**src/rtl/mag_pkg.sv**
```systemverilog
// rtl/mag_pkg.sv - shared types, BCD constants and load-digit clamp for the magnetron timer
package mag_pkg;

  typedef enum logic [1:0] {
    IDLE  = 2'd0,
    READY = 2'd1,
    COOK  = 2'd2,
    DONE  = 2'd3
  } state_t;

  localparam int         DIGIT_W      = 4;
  localparam logic [3:0] SEC_TENS_MAX = 4'd5;
  localparam logic [3:0] DIGIT_MAX    = 4'd9;

  // Saturate one keypad digit to the largest value legal in its position
  function automatic logic [DIGIT_W-1:0] clamp_digit(input logic [DIGIT_W-1:0] d,
                                                     input logic [DIGIT_W-1:0] lim);
    return (d > lim) ? lim : d;
  endfunction

endpackage

```
**src/rtl/bcd_mmss_dec.sv**
```systemverilog
// rtl/bcd_mmss_dec.sv - combinational one-second decrement of a BCD mm:ss value
module bcd_mmss_dec
  import mag_pkg::*;
(
  input  logic [15:0] time_in,
  output logic [15:0] time_out,
  output logic        zero
);

  logic [DIGIT_W-1:0] mt, mo, st, so;

  // Ripple borrow from seconds ones up through minutes tens; 00:00 wraps to 99:59
  always_comb begin
    mt = time_in[15:12];
    mo = time_in[11:8];
    st = time_in[7:4];
    so = time_in[3:0];
    if (so != 4'd0) begin
      so = so - 4'd1;
    end else begin
      so = DIGIT_MAX;
      if (st != 4'd0) begin
        st = st - 4'd1;
      end else begin
        st = SEC_TENS_MAX;
        if (mo != 4'd0) begin
          mo = mo - 4'd1;
        end else begin
          mo = DIGIT_MAX;
          mt = (mt != 4'd0) ? mt - 4'd1 : DIGIT_MAX;
        end
      end
    end
    time_out = {mt, mo, st, so};
    zero     = (time_out == 16'h0000);
  end

endmodule

```
**src/rtl/mag_timer_ctrl.sv**
```systemverilog
// rtl/mag_timer_ctrl.sv - magnetron enable latch and 1 Hz BCD cook countdown; optional MAG_BEEP_EN adds beep
module mag_timer_ctrl
  import mag_pkg::*;
#(
  parameter int CLK_HZ  = 50000000,
  parameter int MAX_MIN = 99
`ifdef MAG_BEEP_EN
  , parameter int BEEP_SEC = 3
`endif
) (
  input  logic        clk,
  input  logic        rst,
  input  logic        s,
  input  logic        r,
  input  logic        load,
  input  logic [15:0] load_bcd,
  output logic        mag_on,
  output logic        time_over,
  output logic [15:0] time_bcd,
`ifdef MAG_BEEP_EN
  output logic        beep,
`endif
  output logic        tick
);

  localparam int         PW     = (CLK_HZ > 1) ? $clog2(CLK_HZ) : 1;
  localparam logic [3:0] MAX_MT = 4'(MAX_MIN / 10);
  localparam logic [3:0] MAX_MO = 4'(MAX_MIN % 10);

  state_t        state, next_state;
  logic [PW-1:0] presc;
  logic          presc_tc, presc_run;
  logic [15:0]   ld_bcd, dec_bcd;
  logic          dec_zero, ld_zero, load_take, dec_en;

  bcd_mmss_dec u_dec (
    .time_in  (time_bcd),
    .time_out (dec_bcd),
    .zero     (dec_zero)
  );

  // Clamp keypad digits per position, then clamp the minutes pair to MAX_MIN
  always_comb begin
    ld_bcd = {clamp_digit(load_bcd[15:12], DIGIT_MAX), clamp_digit(load_bcd[11:8], DIGIT_MAX),
              clamp_digit(load_bcd[7:4], SEC_TENS_MAX), clamp_digit(load_bcd[3:0], DIGIT_MAX)};
    if (ld_bcd[15:8] > {MAX_MT, MAX_MO}) ld_bcd[15:8] = {MAX_MT, MAX_MO};
    ld_zero = (ld_bcd == 16'h0000);
  end

  // In DONE, r takes priority over a simultaneous load
  assign load_take = load && (state != COOK) && !(state == DONE && r);
  assign presc_tc  = (presc == PW'(CLK_HZ - 1));
  assign dec_en    = (state == COOK) && !r && presc_tc;

  // State register
  always_ff @(posedge clk) begin
    if (rst) state <= IDLE;
    else     state <= next_state;
  end

  // Next-state logic; r beats s everywhere and load beats s in READY
  always_comb begin
    next_state = state;
    unique case (state)
      IDLE:  if (load_take) next_state = ld_zero ? IDLE : READY;
      READY: begin
        if (load_take)    next_state = ld_zero ? IDLE : READY;
        else if (s && !r) next_state = COOK;
      end
      COOK: begin
        if (r)                       next_state = (time_bcd == 16'h0000) ? IDLE : READY;
        else if (dec_en && dec_zero) next_state = DONE;
      end
      DONE: begin
        if (r)              next_state = IDLE;
        else if (load_take) next_state = ld_zero ? IDLE : READY;
      end
      default: next_state = IDLE;
    endcase
  end

  // Combinational outputs decoded from the current state and time register
  always_comb begin
    time_over = (time_bcd == 16'h0000);
    tick      = dec_en;
  end

  // Magnetron enable lags the state by one clock
  always_ff @(posedge clk) begin
    if (rst) mag_on <= 1'b0;
    else     mag_on <= (state == COOK);
  end

  // Remaining-time register: load when not cooking, decrement on each second
  always_ff @(posedge clk) begin
    if (rst)            time_bcd <= 16'h0000;
    else if (load_take) time_bcd <= ld_bcd;
    else if (dec_en)    time_bcd <= dec_bcd;
  end

  // 1 s prescaler; held at zero while idle so a paused partial second is lost
  always_ff @(posedge clk) begin
    if (rst || !presc_run) presc <= '0;
    else if (presc_tc)     presc <= '0;
    else                   presc <= presc + 1'b1;
  end

`ifdef MAG_BEEP_EN
  localparam int BW = (BEEP_SEC > 1) ? $clog2(BEEP_SEC + 1) : 1;
  logic [BW-1:0] beep_cnt;

  assign presc_run = (state == COOK) || (state == DONE && beep);

  // Beep starts on entry to DONE and lasts BEEP_SEC prescaler periods; leaving DONE cuts it short
  always_ff @(posedge clk) begin
    if (rst) begin
      beep     <= 1'b0;
      beep_cnt <= '0;
    end else if (state == COOK && next_state == DONE) begin
      beep     <= 1'b1;
      beep_cnt <= '0;
    end else if (state != DONE || next_state != DONE) begin
      beep     <= 1'b0;
      beep_cnt <= '0;
    end else if (beep && presc_tc) begin
      if (beep_cnt == BW'(BEEP_SEC - 1)) beep <= 1'b0;
      beep_cnt <= beep_cnt + 1'b1;
    end
  end
`else
  assign presc_run = (state == COOK);
`endif

endmodule

```
**config.mk**
```make
export PLATFORM = ihp-sg13g2
export DESIGN_NAME = mag_timer_ctrl
export DESIGN_NICKNAME = d
export VERILOG_FILES = /design/src/rtl/mag_pkg.sv /design/src/rtl/bcd_mmss_dec.sv /design/src/rtl/mag_timer_ctrl.sv
export SDC_FILE = /design/constraint.sdc
export NUM_CORES = 1
export LEC_CHECK = 0
export BUFFER_PORTS_ARGS = -buffer_cell sg13g2_buf_2
export CAP_MARGIN = 20
export CELL_PAD_IN_SITES_DETAIL_PLACEMENT = 1
export CELL_PAD_IN_SITES_GLOBAL_PLACEMENT = 2
export CORE_AREA = 24 24 171 174
export DETAILED_ROUTE_END_ITERATION = 10
export DIE_AREA = 0 0 195 198
export PLACE_DENSITY = 0.55
export SYNTH_ARGS = -nofsm -noshare
export SYNTH_HDL_FRONTEND = slang
export SYNTH_HIERARCHICAL = 1
export SYNTH_SLANG_ARGS = --single-unit
```
**constraint.sdc**
```tcl
create_clock -name clk -period 1.3 [get_ports clk]
set_input_delay 0.065 -clock clk [delete_from_list [all_inputs] [get_ports clk]]
set_output_delay 0.065 -clock clk [all_outputs]
set_load 0.005 [all_outputs]
```
==> results.txt, run 1 <==
* First-pass iteration count of the detailed router: 4
- Among all stages on the critical path, the largest delay is contributed by sg13g2_or4_1.
* Largest net degree at the start of global routing: 9
* Total grt overflow: 0
- Largest stage delay, worst path: ~0.19 ns
- Power dissipated by switching net loads: roughly 630 uW
- The clock reaches the later pin of the worst-skew pair after between 0.15 and 0.2 ns.
- The initial antenna violation count was 0.
* Share of final-layout standard cells stronger than drive strength 1: 0.216
* Number of fill cells: approximately 1600
* Leakage: ~0.9 uW
- The share of the Yosys chip area taken by registers is 0.417.
- Smallest setup slack after layout: -0.0809 ns
* Top fanout value on the critical path: 5
- Internal power of the cells: around 2600 uW
- Cell Area, Synth: ~5300 um2
- Wire length of the first global-routing pass: roughly 20000 um
* Worst slack at placement: -0.0334 ns
- Worst Setup Path Type: reg2reg
- Number of input and output port buffers inserted: 39
- I/O Pins: 40
* Shortest clock period the worst path allows after layout: between 1 and 1.5 ns
* Top delay family on crit path: simple AND/OR/NAND/NOR gates
- Top cell type's share of synthesized area: 0.417
* Share of the cycle needed by the critical path after routing: 1.06
- Placed Cells: between 400 and 500
* Routed length on Metal3: between 6000 and 7000 um
- Between clock sinks in the finished design, the worst skew comes to between 0.002 and 0.003 ns.
* Routed wirelength normalized by instance count: approximately 27 um
- The number of max-fanout violations in the final report came to 0.
- Weighted congestion at the end of routability-driven global placement: roughly 0.50
- Core region area: between 20000 and 25000 um2
- Number of rows created at floorplan: 39
* Total wirelength of the detailed-routed design: around 13000 um
- FMAX: 724 MHz
- Starting utilization of the core area: 0.244
- CTS tree: built
- The clock passes through at most 2 buffers.
- Iteration-0 DRC Markers: 70
- Share of power burned in the clock network: 0.274
* Clock transition at the registers of the reported paths: approximately 0.03 ns
- Total number of yosys warnings: 4
- Count of antenna-violating nets left after detailed routing: 0
- Hold Violations, Final: 0
- Commonest non-fill, non-tap cell in the layout: sg13g2_buf_1
- The final layout contains about 500 nets.
- Clock tree synthesis inserted a total of 9 buffers.
- H-tree level count: 3
- Of the total power, combinational logic draws 0.132.
* Via count of the first global-routing pass: approximately 3000
* Worst Max-Slew Pin Slew: approximately 0.27 ns
- Most instantiated flip-flop cell in the synthesis netlist: sg13g2_dfrbpq_1
* RSZ-0062 raised after global routing: true
- Outcome: finished with violations
- The synthesized design contains 45 register bits.
* Post-route Metal2 wirelength: between 6000 and 7000 um
* Avg Cell Area, Syn: between 15 and 20 um2
- Cell accounting for the most synthesized area: sg13g2_dfrbpq_1
* Post-route non-filler standard cell count: roughly 490
* Number of vias per cell: around 5.5
- During tapcell insertion the tool placed 0 well taps.
* Path class of the lowest-slack min-delay path: in2reg
* Number of max-cap violations: 0
- Setup violations remaining at the end of the flow were counted as 17.
* Mapped Cells: approximately 330
* Fraction of power consumed by sequential logic: 0.595
- The number of antenna diodes in the final layout is 0.
- STA classifies the critical path endpoint as a flip-flop.
* Total via count after detailed routing: between 2000 and 3000
- Die Height: just under 200 um
* Worst rel slew slack: 0.891
- Sorting the synthesized cells by area gives the leading types as sg13g2_dfrbpq_1, sg13g2_nor2_1, sg13g2_mux2_1.
* CP Data Arrival Time: around 1.4 ns
* Hold Worst Slack: between 0.04 and 0.05 ns
* Power density over the cells: about 480 nW/um2
* Amount of wire on Metal4 after detailed routing: ~190 um
* Die Footprint: 38600 um2
* Failing checks: negative setup slack
- The final max-slew violation count is 0.
- Cells along the critical path: and4_1, nand4_1, buf_1, or4_1, buf_8, buf_16, nand2_2, mux2_1
* Worst-case vdd ir drop: 2690 uV
- Overall die width: about 200 um
* Crit start category: flip-flop
- Total buffers and inverters traversed by the critical path: 3
- Half-perimeter wire length after detailed placement: ~10000 um
- Layout overhead on the synthesized area: 30.3%
- Num Clock Sinks: between 40 and 50
- Count of unique library cells instantiated by Yosys: 38
- Number of remaining DRC errors: 0
- In the final layout, the multi-input gates occupy ~2900 um2.
- Root cell of the clock tree: sg13g2_buf_8
- Area taken by flip-flops and latches: between 2000 and 2500 um2
- Leading cell types in the layout, fill and taps excluded: sg13g2_buf_1, sg13g2_buf_2, sg13g2_tiehi
* Switching share of power: 0.193
* Critical Path RT: around 1.4 ns
- Global-route total usage across every layer: 0.0459
-- registers in the layout (all words and copies together) (netlist names) --
signal,flops
presc,26
time_bcd,16
state,2
mag_on,1
-- cell usage after synthesis (8+ instances only) --
cell type and number:
sg13g2_dfrbpq_1 45, sg13g2_nand3_1 10, sg13g2_mux2_1 16, sg13g2_nand4_1 22
sg13g2_inv_1 10, sg13g2_nor4_1 16, sg13g2_nor2_1 45, sg13g2_and2_1 8
sg13g2_xor2_1 19, sg13g2_xnor2_1 12, sg13g2_nor3_1 28, sg13g2_nor2b_1 18
sg13g2_a21oi_1 12, sg13g2_buf_1 8, sg13g2_nand2_1 10
-- metrics by stage --
stage | utilization | instance area, um2 | TNS (ns) | total power (uW)
floorplan | - | 5610 | 0 | 2220
detailed placement | 0.294 | 6360 | -0.239 | 2390
CTS | 0.312 | 6750 | -1.30 | 3320
global placement | 0.294 | 6360 | -0.230 | 2390
global route | 0.318 | 6890 | -2.16 | 3410
finish | 0.318 | 6890 | -0.894 | 3280
-- cell families (layout without fill, tap and decap cells) --
| logic type | count (synthesis) | after routing | share of synthesized area |
|---|---|---|---|
| AOI/OAI and AO/OA | 20 | 20 | 0.0370 |
| buffers and inverters | 26 | 140 | 0.0511 |
| xor gates and xnor gates | 31 | 31 | 0.0851 |
| muxes | 17 | 17 | 0.0587 |
| DFF | 45 | 45 | 0.417 |
| and+or+nand+nor | 189 | 189 | 0.350 |
| other | 1 | 45 | 0.00137 |
-- path summary, 6_finish.rpt --
kind / startpoint / end / slack (ns) / cells past startpoint
hold / removal: rst / state[1] / 0.04 / 2
setup reg to reg: presc[17] / time_bcd[8] / -0.08 / 8
setup / recovery: presc[17] / time_bcd[8] / -0.08 / 8
hold reg to reg: presc[23] / presc[23] / 0.33 / 2
-- metal layers --
metal,track usage,part of all wire,vias to the layer above
Metal3,0.0790,0.47,25
Metal4,0,0.014,0
Metal1,-,-,1475
Metal5,0,0,-
Metal2,0.108,0.52,1195
-- area by class of cell --
| class | instances | area share |
|---|---|---|
| clock buffers | 9 | 0.0308 |
| clock inverters | 3 | 0.00237 |
| inverters | 11 | 0.0105 |
| multi-input cells | 257 | 0.417 |
| flip-flops and latches | 45 | 0.321 |
| tie cells | 45 | 0.0474 |
| repair buffers | 117 | 0.172 |
-- timing repair --
item                                   4_1_cts  5_1_grt
pin swaps                                    5        9
endpoints found under the hold margin        0        0
setup endpoints to repair                   16       42
gates resized for setup                     17       19
setup buffers                                6        7
hold buffers                                 0        0
-- power by group through the flow --
| stage | Clock [uW] | Combinational (uW) | Sequential, uW |
|---|---|---|---|
| floorplan | 0 | 244 | 1980 |
| global placement | 0 | 423 | 1970 |
| detailed placement | 0 | 426 | 1970 |
| CTS | 934 | 434 | 1950 |
| global route | 983 | 478 | 1950 |
| finish | 896 | 431 | 1950 |
Note: power is estimated with default switching activity, not from simulation.
==> inputs of run 2 (changes only) <==
PLACE_DENSITY = 0.53   (was 0.55)
clock period = 1.71 ns   (was 1.3 ns; I/O delays follow)
==> run 2 against run 1 <==
Largest power group unchanged. Highest routed layer unchanged. Critical path type is now reg2out. Die area stayed put. Largest cell class unchanged. Global-route usage decreased by 0.22 points. Critical endpoint is now tick. Critical path depth fell by 2. The flow now finishes without violations.
==> results.txt, run 2 (synthesized netlist as in run 1, its figures left out) <==
- For this block, the routed nets add up to ~12000 um of wire.
- The repair_antennas step left the layout with diodes totalling 0.
- Max-cap violations in this run came to 0.
- Path class of the lowest-slack min-delay path: in2reg
- Internal power of the cells: 1990 uW
- The tree built by TritonCTS fans out to 45 sinks.
* Launch instance of the worst min-delay path: r
- Number of antenna violations at the first check in global routing: 0
- Weighted congestion at the end of routability-driven global placement: between 0.4 and 0.5
- FMAX: between 600 and 700 MHz
* Largest stage delay, worst path: 0.34 ns
- Clock insertion delay at the later pin of the skew report: ~0.18 ns
- Nets: 460
- Of the total power, the clock network draws 0.273.
- The clock arrives with about 0.0043 ns of skew.
- Once detail routing completed, the nets flagged for antenna violations numbered 0.
* First-pass iteration count of the detailed router: 4
* I/O Pins: 40
- In this design, the largest share of critical-path delay is due to simple AND/OR/NAND/NOR gates.
- The most critical setup path has its startpoint at presc[15].
- Critical Path RT: around 1.6 ns
- The H-tree was split into 3 levels.
- Registers take between 2000 and 2500 um2.
- The critical path in this run is classified as reg2out.
* Number of input and output port buffers inserted: 39
- Sort of element at the end of the critical path: primary output
* Number of hold buffers added after cts: 0
* CTS tree: built
- Cells along the critical path: and4_1, nand4_1, or4_2, inv_8, buf_1, buf_2
- Hold Violations, Final: 0
* Layout overhead on the synthesized area: 18.0%
- IR analysis of the VDD net gives a maximum drop of between 2000 and 2500 uV.
- The register with the most flip-flops in the layout has 26 of them.
- At the pin with the least slew margin, the transition time is about 0.33 ns.
- Root cell of the clock tree: sg13g2_buf_8
* Die Height: between 150 and 200 um
- Amount of wire on Metal4 after detailed routing: between 30 and 40 um
* Number of fill cells: around 1600
* Total area of multi-input combinational cells: between 2000 and 3000 um2
- Core region area: ~22000 um2
* Post-route Metal2 wirelength: approximately 6400 um
- Routed length on Metal3: slightly below 6000 um
- Total via count after detailed routing: between 2000 and 3000
- The die covers approximately 39000 um2.
- Max-fanout violation count: 0
- Shortest clock period the worst path allows after layout: around 1.5 ns
* Share of the cycle needed by the critical path after routing: 0.900
- Worst rel slew slack: 0.868
* Number of rows created at floorplan: 39
- Cell with the biggest individual delay on the critical path: sg13g2_or4_2
- Leading cell types in the layout, fill and taps excluded: sg13g2_nor2_1, sg13g2_dfrbpq_1, sg13g2_tiehi
* Largest registers: presc: 26 flops, time_bcd: 16 flops, state: 2 flops
- Top fanout value on the critical path: 8
- Of the total power, registers draw 0.609.
- Tap insertion was completed with 0 tapcells.
* Clock transition at the registers of the reported paths: about 0.030 ns
- Of the total power, the share spent switching nets is 0.188.
- The critical path contains buffers and inverters numbering 3 combined.
- The flow ran to the end, and the final reports show no timing, DRC or antenna violations.
- Half-perimeter wire length after detailed placement: about 10000 um
- In the final timing run, aggregate negative setup slack is 0 ns.
* Wire length of the first global-routing pass: roughly 19000 um
- Largest net degree at the start of global routing: 9
- Register bank with the most flops: presc
- From left edge to right edge, the die measures around 200 um.
- Setup repair after global routing left no endpoint under its margin.
- Source of the worst register-to-register timing path: presc[15]
- Power density over the cells: slightly below 400 nW/um2
* Starting utilization of the core area: 0.244
- The number of global-route vias before repair is 2835.
* Bufs on Longest Clock Path: 2
- Summed over all cells, the static leakage comes to 0.946 uW.
- The final max-slew violation count came to 0.
- CP Data Arrival Time: ~1.5 ns
* Global-route total usage across every layer: 0.0437
- Overall Power: roughly 2500 uW
- Total grt overflow: 0
* Number of remaining DRC errors: 0
- Setup violations remaining at the end of the flow were counted as 0.
- Clock buffer count from CTS: 9
* Number of vias per cell: 5.80
* Routed wirelength normalized by instance count: around 28 um
- Of the total power, combinational logic draws 0.118.
* Iteration-0 DRC Markers: 60
- Power dissipated by switching net loads: between 400 and 500 uW
* Share of final-layout standard cells stronger than drive strength 1: 0.161
- The worst setup path is launched from a flip-flop.
==> run 2: power groups by stage <==
| stage | sequential [uW] | combinational, uW | clock [uW] |
|---|---|---|---|
| final | 1490 | 289 | 670 |
| after global routing | 1500 | 321 | 738 |
| after CTS | 1490 | 291 | 705 |
| after detailed placement | 1510 | 289 | 0 |
| after global placement | 1510 | 291 | 0 |
| after floorplan | 1500 | 185 | 0 |
==> run 2: through the flow <==
stage | worst slack (ns) | utilization | cell area [um2] | cells | hold WS [ns]
after CTS | 0.0720 | 0.287 | 6210 | 436 | 0.0502
after floorplan | 0.480 | - | 5610 | 373 | 0.146
final | 0.171 | 0.288 | 6240 | 440 | 0.0708
after global placement | 0.150 | 0.276 | 5980 | 424 | 0.245
after detailed placement | 0.158 | 0.276 | 5980 | 424 | 0.251
after global routing | 0.00183 | 0.288 | 6240 | 440 | 0.0548
==> run 2: repair_timing <==
item | 4_1_cts | 5_1_grt
setup endpoints to repair | 0 | 3
gates resized for setup | 0 | 1
setup buffers | 0 | 4
==> run 2: final cells by class <==
| cell class | instances | area share |
|---|---|---|
| multi-input combinational | 257 | 0.450 |
| sequential | 45 | 0.353 |
| timing repair buffer | 70 | 0.0962 |
| tie | 45 | 0.0523 |
| clock buffer | 9 | 0.0340 |
| inverter | 11 | 0.0116 |
| clock inverter | 3 | 0.00262 |
==> run 2: worst reg2reg max path, stage by stage (launching register included) <==
cell and delay, ns:
sg13g2_dfrbpq_1 0.23, sg13g2_and4_1 0.21, sg13g2_nand4_1 0.21, sg13g2_or4_2 0.34
sg13g2_buf_1 0.12, sg13g2_nand2_2 0.09, sg13g2_mux2_1 0.18
==> run 2: worst paths after layout <==
| check | slack, ns | to | cells after the start |
|---|---|---|---|
| max | 0.17 | tick | 6 |
| min | 0.07 | state[1] | 2 |
| max reg2reg | 0.21 | time_bcd[12] | 6 |
| min reg2reg | 0.33 | presc[0] | 1 |
==> run 2: routing by layer <==
layer,up-vias,track usage,share of wire
Metal3,12,0.0757,0.48
Metal1,1376,-,-
Metal4,0,0,0.0028
Metal2,1166,0.102,0.52
Metal5,-,0,0
==> inputs of run 3 (changes only) <==
--- a/config.mk
+++ b/config.mk
@@ -7,6 +7,5 @@
 export LEC_CHECK = 0
-export BUFFER_PORTS_ARGS = -buffer_cell sg13g2_buf_2
 export CAP_MARGIN = 20
-export CELL_PAD_IN_SITES_DETAIL_PLACEMENT = 1
-export CELL_PAD_IN_SITES_GLOBAL_PLACEMENT = 2
+export CELL_PAD_IN_SITES_DETAIL_PLACEMENT = 0
+export CELL_PAD_IN_SITES_GLOBAL_PLACEMENT = 1
 export CORE_AREA = 24 24 171 174
@@ -14,3 +13,4 @@
 export DIE_AREA = 0 0 195 198
-export PLACE_DENSITY = 0.53
+export DONT_BUFFER_PORTS = 1
+export PLACE_DENSITY = 0.43
 export SYNTH_ARGS = -nofsm -noshare
==> constraint.sdc (replaced) <==
create_clock -name clk -period 1.71 [get_ports clk]
set_input_delay 0.2565 -clock clk [delete_from_list [all_inputs] [get_ports clk]]
set_output_delay 0.2565 -clock clk [all_outputs]
set_load 0.005 [all_outputs]
==> run 3 against run 2 <==
Fmax fell by 5.0%. Sequential share of layout area rose by 2.4 points. Worst hold slack improved by 0.067 ns. Clock power rose by 3.1%. Via count fell by 5.1%. Non-clock buffer count fell by 42. Core utilization fell by 1.8 points. Total power fell by 1.3%. Worst setup slack got worse by 0.080 ns. Cell count fell by 9.5%. Cell area fell by 6.3%.
==> results.txt, run 3 (synthesized netlist as in run 1, its figures left out) <==
* Cells along the critical path: and4_1, nand4_1, buf_2, or4_2, inv_8, buf_1
- Nets: 418
- In the final layout, the share of cells above drive strength 1 is 0.0754.
- The final layout contains routed wiring with a total length of 11900 um.
- Layout overhead on the synthesized area: 10.6%
* Number of rows created at floorplan: 39
- Counting along the longest clock path gives a buffer depth of 2.
* Sort of element at the end of the critical path: primary output
- Standard cell area after detailed placement: between 5000 and 6000 um2
- Dividing the detail-routed via count by the number of cells gives around 6.1.
* Number of max-cap violations: 0
- For this block, the via count after detailed routing is roughly 2400.
- Total grt overflow: 0
* Final clock skew: 0.00534 ns
- Logic depth of the worst path, buffers included: 6
* Register-to-register setup slack: 0.12 ns
- Across every metal layer, demand over resource in global routing totals 0.0418.
- Worst slack at placement: 0.150 ns
- The detail route stage leaves a number of antenna-violating nets equal to 0.
* Power density over the cells: just over 400 nW/um2
* Post-route cell area: roughly 5800 um2
* Smallest setup slack after layout: approximately 0.09 ns
* Half-perimeter wire length after detailed placement: ~9300 um
* Top delay family on crit path: simple AND/OR/NAND/NOR gates
- Total buffers and inverters traversed by the critical path: 3
* Register bank with the most flops: presc
* Number of antenna violations at the first check in global routing: 0
* Clock buffer count from CTS: 9
- Fraction of power consumed by combinational cells: 0.095
- Worst rel slew slack: 0.836
- Starting utilization of the core area: 0.244
* Weighted congestion at the end of routability-driven global placement: between 0.4 and 0.5
- Along the worst hold path, the cell count comes to 1.
- The number of global-route vias before repair was between 2000 and 3000.
- Counting cells, the worst reg-to-reg path comes to 8.
* Core region area: roughly 22000 um2
- The number of max-fanout violations in the final report came to 0.
- I/O Pins: 40
- Outcome: complete, no violations
- For this block, the initial DRC count from the detailed router was 83.
* Final setup violation count: 0
* Share of the cycle needed by the critical path after routing: 0.947
- Max FFs per register: 26
* Clock transition at the registers of the reported paths: approximately 0.030 ns
- Launch instance of the worst min-delay path: rst
- Power dissipated by switching net loads: approximately 460 uW
- Share of power burned in the clock network: 0.285
- The die is between 150 and 200 um tall.
- Worst-case vdd ir drop: 3390 uV
* Largest stage delay, worst path: 0.32 ns
* Top fanout value on the critical path: 8
- Wire length of the first global-routing pass: ~18000 um
- The clock tree synthesis step divided the H-tree into 3 levels.
* Number of hold buffers added after cts: 0
- GRT Metal2 Usage: 0.0912
* CP Data Arrival Time: 1.36 ns
- The layer flagged by global routing as most heavily used is Metal2.
* First-pass iteration count of the detailed router: 4
- Fraction of power consumed by sequential logic: 0.619
- Final slew viol count: 0
- Destination of the worst hold path: time_bcd[6]
- The top cell types in the final layout, fill and taps aside, are sg13g2_nor2_1, sg13g2_dfrbpq_1, sg13g2_tiehi.
- Number of input and output port buffers inserted: 0
* Hold Violations, Final: 0
* Clock insertion delay at the later pin of the skew report: 0.18 ns
* Capture point of the worst reg-to-reg path: time_bcd[15]
- Largest registers: presc: 26 flops, time_bcd: 16 flops, state: 2 flops
- FMAX: a little over 600 MHz
- Worst Setup Path Type: reg2out
* Taps Inserted: 0
* Path class of the lowest-slack min-delay path: in2reg
* Overall Power: roughly 2400 uW
* Critical Path RT: roughly 1.5 ns
- The die covers a little under 40000 um2.
- Summed over all cells, the static leakage comes to about 1 uW.
* Source of the worst register-to-register timing path: presc[15]
* Internal power of the cells: 1960 uW
- Switching share of power: 0.189
* Shortest clock period the worst path allows after layout: 1.62 ns
- CTS tree: built
- For this run, the share of the core covered by cells in the final layout is 0.270.
* Overall die width: roughly 200 um
* Routing usage on Metal3: 0.0772
- Clock tree synthesis selected as its root buffer the cell sg13g2_buf_8.
- For the pin with the worst max-slew slack, the measured transition is between 0.4 and 0.5 ns.
- For this design, the slowest cell found on the critical path is sg13g2_or4_2.
* Crit start category: flip-flop
* Largest net degree at the start of global routing: 26
* Num Clock Sinks: 45
* ANT cells: 0
- Number of remaining DRC errors: 0
* Routed wirelength normalized by instance count: roughly 30 um
* Metal4 track demand over resource: 0
-- run 3: changes by cell type in the layout (fill, tap and decap cells not counted) --
cell	change
sg13g2_buf_8	-1
sg13g2_buf_2	-40
sg13g2_buf_1	-1
-- run 3: through the flow --
| stage | cells | hold slack (ns) | setup TNS (ns) |
|---|---|---|---|
| 2_1_floorplan | 373 | 0.292 | 0 |
| 3_3_place_gp | 383 | 0.322 | 0 |
| 3_5_place_dp | 383 | 0.322 | 0 |
| 4_1_cts | 395 | 0.122 | 0 |
| 5_1_grt | 398 | 0.116 | -0.0152 |
| 6_report | 398 | 0.138 | 0 |
-- run 3: how the worst max path moves through the flow --
stage,endpoint,from,slack (ns)
6_report,tick,presc[15],0.09
5_1_grt,tick,presc[15],-0.02
4_1_cts,tick,presc[15],0.02
3_5_place_dp,time_bcd[15],presc[15],0.15
3_3_place_gp,time_bcd[6],presc[15],0.17
2_1_floorplan,time_bcd[11],presc[15],0.48
-- run 3: timing repair --
| item | CTS | global route |
|---|---|---|
| resized for setup | 0 | 1 |
| setup buffers | 0 | 3 |
| endpoints found under the hold margin | 0 | 0 |
| setup endpoints to repair | 1 | 1 |
| pin swaps | 1 | 2 |
-- run 3: cell type report --
type	count	area (um2)
sequential	45	2200
fill	1511	15800
tie	45	327
clock buffer	9	212
multi-input combinational	257	2810
timing repair buffer	28	207
clock inverter	3	16.3
inverter	11	72.6
-- run 3: routing by layer --
| metal | part of all wire | wire length (um) | up-vias |
|---|---|---|---|
| Metal1 | - | - | 1289 |
| Metal2 | 0.48 | 5760 | 1103 |
| Metal3 | 0.50 | 5990 | 28 |
| Metal4 | 0.011 | 129 | 4 |
| Metal5 | 0.00059 | 7 | - |
-- run 3: power groups by stage --
stage	registers [uW]	logic, uW	clock network [uW]
finish	1500	231	691
global placement	1510	232	0
detailed placement	1510	229	0
floorplan	1500	185	0
global route	1500	256	754
CTS	1500	230	709
